### config.mk
export PLATFORM = asap7
export DESIGN_NAME = crc8_serial
export DESIGN_NICKNAME = d
export VERILOG_FILES = /design/src/rtl/crc8_serial.sv
export SDC_FILE = /design/constraint.sdc
export NUM_CORES = 1
export LEC_CHECK = 0
export BUFFER_PORTS_ARGS = -buffer_cell BUFx2_ASAP7_75t_R
export CAP_MARGIN = 30
export CELL_PAD_IN_SITES_DETAIL_PLACEMENT = 1
export CELL_PAD_IN_SITES_GLOBAL_PLACEMENT = 2
export CORE_ASPECT_RATIO = 1.25
export CORE_MARGIN = 1
export CORE_UTILIZATION = 38
export CORNER = BC
export DETAILED_ROUTE_END_ITERATION = 6
export PLACE_DENSITY = 0.89
export RECOVER_POWER = 50
export SETUP_SLACK_MARGIN = 50.0
export SYNTH_ARGS = -nofsm -noshare
export SYNTH_HDL_FRONTEND = slang
export SYNTH_SLANG_ARGS = --single-unit
### constraint.sdc
# times in ps, capacitances in fF
create_clock -name clk -period 180 [get_ports clk]
set_input_delay 36 -clock clk [delete_from_list [all_inputs] [get_ports clk]]
set_output_delay 36 -clock clk [all_outputs]
set_load 5 [all_outputs]
### src/rtl/crc8_serial.sv
// crc8_serial: bit-serial CRC-8 generator fed by a valid/ready byte handshake.
// Each accepted byte is folded into the CRC register MSB first, one bit per
// clock, through a two-input XOR feedback on every polynomial tap.
// Optional feature macro: CRC8_CHECK_EN adds crc_ok, a zero-residue flag
// that is valid alongside crc_valid.
module crc8_serial #(
  parameter logic [7:0] POLY = 8'h07,
  parameter logic [7:0] INIT = 8'h00
) (
  input  logic       clk,
  input  logic       rst_n,
  input  logic       in_valid,
  output logic       in_ready,
  input  logic [7:0] in_data,
  input  logic       in_first,
  input  logic       in_last,
  output logic       crc_valid,
  output logic [7:0] crc_out,
`ifdef CRC8_CHECK_EN
  output logic       busy,
  output logic       crc_ok
`else
  output logic       busy
`endif
);

  localparam logic [1:0] IDLE  = 2'd0;
  localparam logic [1:0] SHIFT = 2'd1;
  localparam logic [1:0] DONE  = 2'd2;

  logic [1:0] state;
  logic [7:0] crc_reg;
  logic [7:0] data_reg;
  logic [3:0] bit_cnt;
  logic       last_reg;
  logic       fb;
  logic [7:0] crc_next;

  // One LFSR step: feedback is the CRC MSB XORed with the next message bit
  always_comb begin
    fb       = crc_reg[7] ^ data_reg[7];
    crc_next = {crc_reg[6:0], 1'b0} ^ (fb ? POLY : 8'h00);
  end

  // Handshake, bit-serial shifting and message framing state
  always_ff @(posedge clk or negedge rst_n) begin
    if (!rst_n) begin
      state    <= IDLE;
      crc_reg  <= INIT;
      data_reg <= 8'h00;
      bit_cnt  <= 4'd0;
      last_reg <= 1'b0;
    end else begin
      case (state)
        IDLE: begin
          if (in_valid) begin
            data_reg <= in_data;
            last_reg <= in_last;
            bit_cnt  <= 4'd8;
            state    <= SHIFT;
            if (in_first) begin
              crc_reg <= INIT;
            end
          end
        end
        SHIFT: begin
          crc_reg  <= crc_next;
          data_reg <= {data_reg[6:0], 1'b0};
          bit_cnt  <= bit_cnt - 4'd1;
          if (bit_cnt == 4'd1) begin
            state <= last_reg ? DONE : IDLE;
          end
        end
        DONE: begin
          state <= IDLE;
        end
        default: begin
          state <= IDLE;
        end
      endcase
    end
  end

  assign in_ready  = (state == IDLE);
  assign crc_valid = (state == DONE);
  assign busy      = (state != IDLE);
  assign crc_out   = crc_reg;

`ifdef CRC8_CHECK_EN
  assign crc_ok = (state == DONE) && (crc_reg == 8'h00);
`endif

endmodule
==> flow_summary_export.csv, run 1 <==
group,metric,value,unit
run_status,status,"completed",
routing,drtAntennaViolNets,0,
routing,drt_iter0_drc,20,
critical_path,critPathMaxFanout,4,
critical_path,r2r_start,"state[1]$_DFFE_PN0P_",
clock_tree,h-tree-depth,1,
finish,area_delta_synth_final,46.5,%
synth,synth_compound_area_frac,0.304,
timing,tns,0,ps
power_and_ir_drop,power.density,50000,mW/mm^2
synth,synth_top_area_frac,0.516,
routing,routedWlPerCell,1.61,um
timing,setup_viol,0,
synth,syn_area,16.9,sq um
synth,synth-adder-area-share,0,
critical_path,r2r-end,"data_reg[4]$_DFFE_PN0P_",
clock_tree,clk_latency,38,ps
floorplan,core_area,43.3,sq um
grt,grt.overflow.total,0,
critical_path,cp_num_buf_inv,3,
floorplan,die_w,7.97,um
finish,final_cells,231,
power_and_ir_drop,p_leak,13.6,nW
flow_run,maxCapViolCount,0,
floorplan,die_h,9.46,um
synth,synth_xor_area_frac,0.0284,
timing,grt_setup_unrepaired,"true",
placement,place_area,20.9,sq um
synth,post_synth.cell_area_avg,0.167,sq um
timing,finalHoldViolCount,0,
floorplan,die_area,75.4,sq um
critical_path,startpoint_type,"register",
timing,period_share,0.969,
placement,numPortBuffers,23,
grt,grt_use_total,0.0660,
clock_tree,cts_tree,"built",
power_and_ir_drop,power,1.24,mW
routing,drtPass1Iterations,2,
critical_path,cp_slowest_cell,"DFFASRHQNx1",
critical_path,required,144,ps
finish,drive_above_1_share,0.452,
placement,gp_congestion,0.485,
timing,max_slew.worst_pin.slew,76.3,ps
grt,grt_pass1_wl,596,um
clock_tree,clock_path_buffers,2,
finish,final_area,24.8,sq um
power_and_ir_drop,internal_power,756,uW
power_and_ir_drop,ir_worst_vdd,7850,uV
critical_path,crit_chain,"BUFx6f -> NAND2x2 -> INVx3 -> BUFx6f",
routing,vias_per_cell,5.68,
critical_path,critPathTopFamily,"flip-flops",
power_and_ir_drop,comb_power_share,0.590,
power_and_ir_drop,swShare,0.389,
floorplan,std_cell_rows,27,
critical_path,cp.arrival,138,ps
timing,whs,4.90,ps
finish,antennaDiodeCount,0,
clock_tree,cts.sinks,23,
floorplan,start_util,0.391,
timing,clock_skew,4.49,ps
synth,yosys_warnings,1,
timing,max_slew_margin,0.762,
grt,first_global_vias,1284,
grt,grt_max_degree,24,
routing,vias,1311,
power_and_ir_drop,switching_power,482,uW
power_and_ir_drop,clockPowerShare,0.099,
critical_path,crit_top_cell,"BUFx6f",
clock_tree,cts_hold_buf,0,
timing,fmax,5730,MHz
placement,post-place-cells,200,
placement,place_hpwl,233,um
floorplan,pin_count,24,
power_and_ir_drop,power_frac_seq,0.311,
critical_path,setup.worst_path.class,"register to output pin",
synth,synth-seq-cells,23,
synth,yosys.cell_types.count,25,
timing,slew_violations,0,
synth,synth_comb_area_leader,"compound AO/OA/AOI/OAI gates",
finish,fin_nets,191,
routing,drc,0,
hold_path,hold_class,"input pin to asynchronous set/reset pin",
critical_path,max_stage_delay,51,ps
synth,synth_seq_area_share,0.516,
critical_path,rrSetupSlack,13,ps
synth,synth-simple-area-share,0.0664,
clock_tree,path_clk_slew,31,ps
clock_tree,root_buffer,"BUFx2",
timing,fin_crit,174,ps
critical_path,end_kind,"output pin",
routing,wl,373,um
synth,yosys.area.top_type,"DFFASRHQNx1",
synth,synthCells,101,
clock_tree,numCtsBuffers,3,
critical_path,r2r_cells,6,
synth,synth.area.top_cells,"DFFASRHQNx1, OAI22x1, OAI21x1",
==> placed cells by master, fill, tap and decap left out, drive strengths merged, types with 3 or more instances in the layout <==
cell type and n:
OA21 3, OAI22 9, BUF 57, OAI21 9, INV 16, DFFASRHQN 23, XNOR2 3, NAND2 4
AO21 4, AND2 3, OA211 7, TIEHI 23, AOI21 8, AND4 3
==> power groups by stage <==
stage	Combinational, mW	Clock [mW]	Sequential, mW
floorplan	0.475	0	0.405
global placement	0.536	0	0.416
detailed placement	0.544	0	0.419
CTS	0.702	0.121	0.384
global route	0.759	0.128	0.390
finish	0.731	0.123	0.385
==> worst max path at each step <==
stage | end | from | slack [ps] | cells past startpoint
finish | in_ready | state[0]$_DFFE_PN0P_ | 6 | 4
global route | in_ready | state[0]$_DFFE_PN0P_ | 2 | 4
CTS | crc_valid | state[1]$_DFFE_PN0P_ | 8 | 4
detailed placement | crc_valid | state[1]$_DFFE_PN0P_ | 15 | 3
global placement | crc_valid | state[1]$_DFFE_PN0P_ | 16 | 3
floorplan | crc_valid | state[1]$_DFFE_PN0P_ | 34 | 3
==> cell usage after synthesis <==
cell type / number
AND2x2: 3
BUFx12f: 1
NOR2x1: 1
OA211x2: 7
BUFx3: 1
NAND2x2: 2
AND4x1: 3
AO32x1: 2
BUFx6f: 1
DFFASRHQNx1: 23
OAI22x1: 9
INVx2: 1
TIEHIx1: 1
INVx3: 1
INVx1: 13
XNOR2x2: 3
OAI21x1: 9
INVx4: 1
AOI22x1: 1
OA21x2: 3
AND3x1: 1
NAND2x1: 1
AOI21x1: 8
AO21x1: 4
BUFx4f: 1
==> stage by stage <==
stage                     setup WS, ps  utilization
after floorplan                   34.0            -
after global placement            15.9        0.484
after detailed placement          15.0        0.484
after CTS                         7.60        0.561
after global routing              1.80        0.572
final                             5.53        0.572
==> per-layer routing <==
| metal | GRT usage | wire (um) |
|---|---|---|
| M2 | 0.132 | 128 |
| M7 | 0 | 0 |
| M5 | 0.0311 | 14 |
| M3 | 0.136 | 196 |
| M4 | 0.0231 | 32 |
| M6 | 0 | 0 |
==> layout make-up <==
cell class	count	area [sq um]
clock buffer	4	0.452
fill	311	18.5
tie	23	1.01
inverter	16	0.816
sequential	23	8.72
timing repair buffer	53	5.13
multi-input combinational	58	7.07
tap	54	1.57
==> cells by family after synthesis <==
family                    Yosys count
and+or+nand+nor                    11
DFF                                23
other                               1
AOI/OAI and AO/OA                  43
xor gates and xnor gates            3
buffers and inverters              20
==> what timing repair did <==
item	4_1_cts	5_1_grt
resized for setup	30	4
endpoints found under the hold margin	0	0
pin swaps	10	5
gates cloned	2	0
setup buffers	21	4
setup endpoints to repair	33	34
Power figures use the tool's default switching activity.
==> run 2: changes to the inputs <==
--- a/config.mk
+++ b/config.mk
@@ -13,6 +13,7 @@
 export CORE_MARGIN = 1
 export CORE_UTILIZATION = 38
 export CORNER = BC
+export CTS_BUF_LIST = BUFx16f_ASAP7_75t_R
 export DETAILED_ROUTE_END_ITERATION = 6
 export PLACE_DENSITY = 0.89
 export RECOVER_POWER = 50
==> constraint.sdc (replaced) <==
# times in ps, capacitances in fF
create_clock -name clk -period 180 [get_ports clk]
set_input_delay 36 -clock clk [delete_from_list [all_inputs] [get_ports clk]]
set_output_delay 36 -clock clk [all_outputs]
set_load 0.5 [all_outputs]
==> run 2 against run 1 <==
Compared with the run above: first-iteration DRC count down 45%; clock power up 82%; flip-flop and latch count unchanged; total power up 0.46%; core utilization down 0.67 points; global-route usage down 0.58 points; worst setup slack better by 7.6 ps; sequential share of layout area up 0.42 points; count of clock-buffer cells in the layout down 1.
==> flow_summary_export.csv, run 2 (synthesized netlist as in run 1, its figures left out) <==
group,metric,value,unit
power_and_ir_drop,p_leak,12.9,nW
clock_tree,cts.sinks,23,
critical_path,r2r-end,"data_reg[6]$_DFFE_PN0P_",
floorplan,core_area,43.3,sq um
floorplan,pin_count,24,
clock_tree,cts_tree,"built",
routing,vias,1266,
placement,gp_congestion,0.490,
critical_path,worstSetupStartpoint,"state[1]$_DFFE_PN0P_",
critical_path,r2r_cells,6,
power_and_ir_drop,power.density,50800,mW/mm^2
finish,nFillCells,308,
timing,fin_crit,167,ps
finish,drive_above_1_share,0.431,
finish,mostFrequentLayoutCells,"DFFASRHQNx1, TIEHIx1, BUFx3",
clock_tree,h-tree-depth,1,
floorplan,start_util,0.391,
flow_run,maxCapViolCount,0,
grt,first_global_vias,1213,
critical_path,setup.worst_path.end,"crc_valid",
routing,vias_per_cell,5.55,
clock_tree,clock_path_buffers,2,
critical_path,r2r_start,"state[1]$_DFFE_PN0P_",
run_status,status,"completed",
critical_path,end_kind,"output pin",
timing,tns,0,ps
timing,whs,16.7,ps
routing,wl,381,um
timing,fmax,5990,MHz
placement,numPortBuffers,23,
clock_tree,numCtsBuffers,3,
critical_path,startpoint_type,"register",
floorplan,die_w,7.97,um
floorplan,std_cell_rows,27,
routing,drc,0,
critical_path,rrSetupSlack,20,ps
clock_tree,path_clk_slew,9,ps
grt,grt.overflow.total,0,
timing,setup_viol,0,
routing,drt_iter0_drc,11,
timing,period_share,0.927,
floorplan,die_area,75.4,sq um
timing,max_slew.worst_pin.slew,75.5,ps
floorplan,die_h,9.46,um
grt,grt_pass1_wl,560,um
routing,routedWlPerCell,1.67,um
routing,drtAntennaViolNets,0,
grt,grt_max_degree,24,
critical_path,required,144,ps
finish,seqCellArea,8.72,sq um
clock_tree,root_buffer,"BUFx16f",
timing,clock_skew,1.76,ps
finish,multi_input_area,7.00,sq um
finish,fin_nets,188,
critical_path,cp.arrival,131,ps
clock_tree,cts_hold_buf,0,
timing,slew_violations,0,
grt,grt_use_total,0.0602,
critical_path,critPathMaxFanout,8,
finish,postLayoutCoreUtil,0.565,
timing,max_slew_margin,0.764,
timing,finalHoldViolCount,0,
routing,drtPass1Iterations,2,
clock_tree,clk_latency,29,ps
hold_path,hold_class,"input pin to asynchronous set/reset pin",
timing,grt_setup_unrepaired,"true",
finish,area_delta_synth_final,44.7,%
critical_path,setup.worst_path.class,"register to output pin",
finish,antennaDiodeCount,0,
placement,place_hpwl,248,um
power_and_ir_drop,ir_worst_vdd,10900,uV
## run 2: cell types whose count changed in the layout (fill, tap and decap cells not counted), sizes merged
cell | previous run | this run
INV | 16 | 17
OA21 | 3 | 4
BUF | 57 | 52
## run 2: final cells by class
type | instances | share of cell area
sequential | 23 | 0.356
multi-input combinational | 59 | 0.286
timing repair buffer | 49 | 0.178
tap | 54 | 0.0643
tie | 23 | 0.0411
clock buffer | 3 | 0.0393
inverter | 16 | 0.0334
clock inverter | 1 | 0.00179
## run 2: stage by stage
| stage | total power, mW | worst slack, ps | cells | area [sq um] |
|---|---|---|---|---|
| finish | 1.24 | 13.1 | 228 | 24.5 |
| global route | 1.28 | 10.6 | 228 | 24.5 |
| CTS | 1.20 | 13.7 | 218 | 23.4 |
| detailed placement | 0.898 | 29.2 | 200 | 20.9 |
| global placement | 0.885 | 33.8 | 200 | 20.9 |
| floorplan | 0.813 | 34.3 | 123 | 17.9 |
## run 2: where the power goes
part | internal, mW | total (mW) | switching, mW
logic | 0.350 | 0.631 | 0.280
registers | 0.319 | 0.390 | 0.0710
clock network | 0.154 | 0.224 | 0.0704
total | 0.823 | 1.24 | 0.422
## run 2: routing by layer
| metal | track usage | part of all wire | wire length, um |
|---|---|---|---|
| M2 | 0.121 | 0.33 | 127 |
| M3 | 0.131 | 0.57 | 217 |
| M4 | 0.0213 | 0.071 | 27 |
| M5 | 0.0178 | 0.021 | 8 |
| M6 | 0 | 0 | 0 |
| M7 | 0 | 0 | 0 |
## run 2: worst min path at each step
stage / start / endpoint
floorplan: rst_n / bit_cnt[0]$_DFFE_PN0P_
global placement: data_reg[2]$_DFFE_PN0P_ / data_reg[2]$_DFFE_PN0P_
detailed placement: data_reg[3]$_DFFE_PN0P_ / data_reg[3]$_DFFE_PN0P_
CTS: rst_n / data_reg[5]$_DFFE_PN0P_
global route: rst_n / data_reg[5]$_DFFE_PN0P_
finish: rst_n / crc_out[1]$_DFFE_PN0P_
## run 2: timing repair
action / 4_1_cts / 5_1_grt
resized for setup: 9 / 11
pin swaps: 1 / 3
setup endpoints to repair: 30 / 33
setup buffers: 12 / 9
gates cloned: 2 / 1
## run 2: worst max-delay path: stages, from the launching register on
cell,delay (ps)
DFFASRHQNx1,43
BUFx6f,18
INVx4,10
AND2x2,16
BUFx2,12
==> run 3: changes to the inputs <==
--- a/config.mk
+++ b/config.mk
@@ -10,12 +10,12 @@
 export CELL_PAD_IN_SITES_DETAIL_PLACEMENT = 1
 export CELL_PAD_IN_SITES_GLOBAL_PLACEMENT = 2
 export CORE_ASPECT_RATIO = 1.25
-export CORE_MARGIN = 1
-export CORE_UTILIZATION = 38
+export CORE_MARGIN = 0.5
+export CORE_UTILIZATION = 25
 export CORNER = BC
 export CTS_BUF_LIST = BUFx16f_ASAP7_75t_R
 export DETAILED_ROUTE_END_ITERATION = 6
-export PLACE_DENSITY = 0.89
+export PLACE_DENSITY = 0.66
 export RECOVER_POWER = 50
 export SETUP_SLACK_MARGIN = 50.0
 export SYNTH_ARGS = -nofsm -noshare
==> run 3 against run 2 <==
Compared with the run above: critical endpoint is now data_reg[7]$_DFFE_PN0P_; routed wire length fell by 11%; critical path type is now register to register; die area rose by 13%; combinational power rose by 0.6%; first-iteration DRC count rose by 27%; largest power group unchanged; maximum frequency rose by 0.94%.
==> flow_summary_export.csv, run 3 (synthesized netlist as in run 1, its figures left out) <==
group,metric,value,unit
routing,drtAntennaViolNets,0,
critical_path,rrSetupSlack,15,ps
finish,area_delta_synth_final,47.6,%
timing,finalHoldViolCount,0,
run_status,status,"completed",
timing,slew_violations,0,
routing,vias_per_cell,5.19,
critical_path,cp_slowest_cell,"DFFASRHQNx1",
timing,max_slew.worst_pin.slew,76.2,ps
grt,first_global_vias,1273,
clock_tree,cts_tree,"built",
finish,antennaDiodeCount,0,
placement,gp_congestion,0.548,
grt,grt_pass1_wl,567,um
routing,vias,1251,
floorplan,pin_count,24,
critical_path,required,194,ps
power_and_ir_drop,p_leak,12.9,nW
routing,routedWlPerCell,1.41,um
critical_path,r2r_cells,5,
clock_tree,h-tree-depth,1,
routing,drtPass1Iterations,2,
clock_tree,numCtsBuffers,3,
routing,drt_iter0_drc,14,
flow_run,maxCapViolCount,0,
clock_tree,clk_latency,29,ps
hold_path,hold_class,"input pin to asynchronous set/reset pin",
timing,whs,17.9,ps
finish,drive_above_1_share,0.440,
timing,clock_skew,2.07,ps
critical_path,startpoint_type,"register",
power_and_ir_drop,ir_worst_vdd,8420,uV
clock_tree,path_clk_slew,10,ps
critical_path,cp.arrival,180,ps
floorplan,start_util,0.260,
floorplan,std_cell_rows,33,
power_and_ir_drop,power.density,50100,mW/mm^2
placement,numPortBuffers,23,
clock_tree,root_buffer,"BUFx16f",
clock_tree,cts.sinks,23,
routing,wl,340,um
timing,period_share,0.919,
grt,grt_max_degree,24,
placement,place_area,21.2,sq um
finish,fin_nets,189,
grt,grt_use_total,0.0534,
timing,max_slew_margin,0.762,
critical_path,critPathMaxFanout,6,
finish,layout_commonest_cell,"BUFx3",
finish,nFillCells,404,
critical_path,r2r-end,"data_reg[7]$_DFFE_PN0P_",
timing,fin_ws,14.7,ps
timing,setup_viol,0,
critical_path,end_kind,"register",
placement,place_hpwl,233,um
floorplan,die_h,10.2,um
timing,tns,0,ps
timing,fin_crit,165,ps
routing,drc,0,
critical_path,max_stage_delay,43,ps
clock_tree,cts_hold_buf,0,
timing,fmax,6050,MHz
floorplan,die_w,8.36,um
clock_tree,clock_path_buffers,2,
critical_path,crit_chain,"BUFx2 -> BUFx2 -> OA21x2 -> OA211x2 -> AOI21x1",
finish,mostFrequentLayoutCells,"BUFx3, DFFASRHQNx1, TIEHIx1",
floorplan,die_area,85.2,sq um
critical_path,crit_top_cell,"BUFx2",
grt,grt.overflow.total,0,
timing,grt_setup_unrepaired,"true",
critical_path,setup.worst_path.class,"register to register",
floorplan,core_area,65.0,sq um
critical_path,r2r_start,"state[1]$_DFFE_PN0P_",
placement,dpl_worst_slack,23.7,ps
finish,final_area,25.0,sq um
[run 3: changes by cell type in the layout (fill, tap and decap cells not counted), sizes merged]
cell and change:
BUF +1
[run 3: layer usage]
layer	vias to the layer above	global-route usage	wire length [um]
M7	-	0	0
M6	0	0	0
M5	0	0.0150	7
M4	13	0.0120	17
M3	48	0.118	179
M2	710	0.113	135
M1	480	-	-
[run 3: worst max path at each step]
stage / startpoint / end / slack [ps] / cells after the start
after global placement: state[1]$_DFFE_PN0P_ / bit_cnt[2]$_DFFE_PN0P_ / 26 / 3
after CTS: state[0]$_DFFE_PN0P_ / in_ready / 18 / 4
after detailed placement: state[1]$_DFFE_PN0P_ / bit_cnt[2]$_DFFE_PN0P_ / 24 / 3
after global routing: state[1]$_DFFE_PN0P_ / data_reg[7]$_DFFE_PN0P_ / 10 / 5
after floorplan: state[1]$_DFFE_PN0P_ / data_reg[7]$_DFFE_PN0P_ / 34 / 4
final: state[1]$_DFFE_PN0P_ / data_reg[7]$_DFFE_PN0P_ / 15 / 5
[run 3: layout make-up]
| type | count | area (sq um) | area share |
|---|---|---|---|
| clock buffer | 3 | 0.962 | 0.0386 |
| clock inverter | 1 | 0.0583 | 0.00234 |
| inverter | 16 | 0.802 | 0.0321 |
| multi-input combinational | 59 | 7.06 | 0.283 |
| sequential | 23 | 8.72 | 0.349 |
| tap | 66 | 1.92 | 0.0771 |
| tie | 23 | 1.01 | 0.0403 |
| timing repair buffer | 50 | 4.43 | 0.178 |
[run 3: where the power goes]
part	switching, mW	internal, mW
combinational	0.279	0.356
sequential	0.0686	0.318
clock	0.0741	0.154
[run 3: stage by stage]
stage,std cells,power (mW),utilization
3_3_place_gp,212,0.884,0.327
5_1_grt,241,1.29,0.384
3_5_place_dp,212,0.896,0.327
4_1_cts,236,1.23,0.378
2_1_floorplan,123,0.813,-
6_report,241,1.25,0.384
[run 3: what timing repair did]
action,4_1_cts,5_1_grt
setup buffers,17,5
pin swaps,11,12
gates cloned,3,0
endpoints found under the setup margin,32,31
resized for setup,18,8
[run 3: worst max-delay path, delay by kind of cell (launching register included)]
| kind | cells | cell delay, ps |
|---|---|---|
| flip-flops | 1 | 43 |
| buffers and inverters | 2 | 44 |
| AO/OA/AOI/OAI | 3 | 61 |
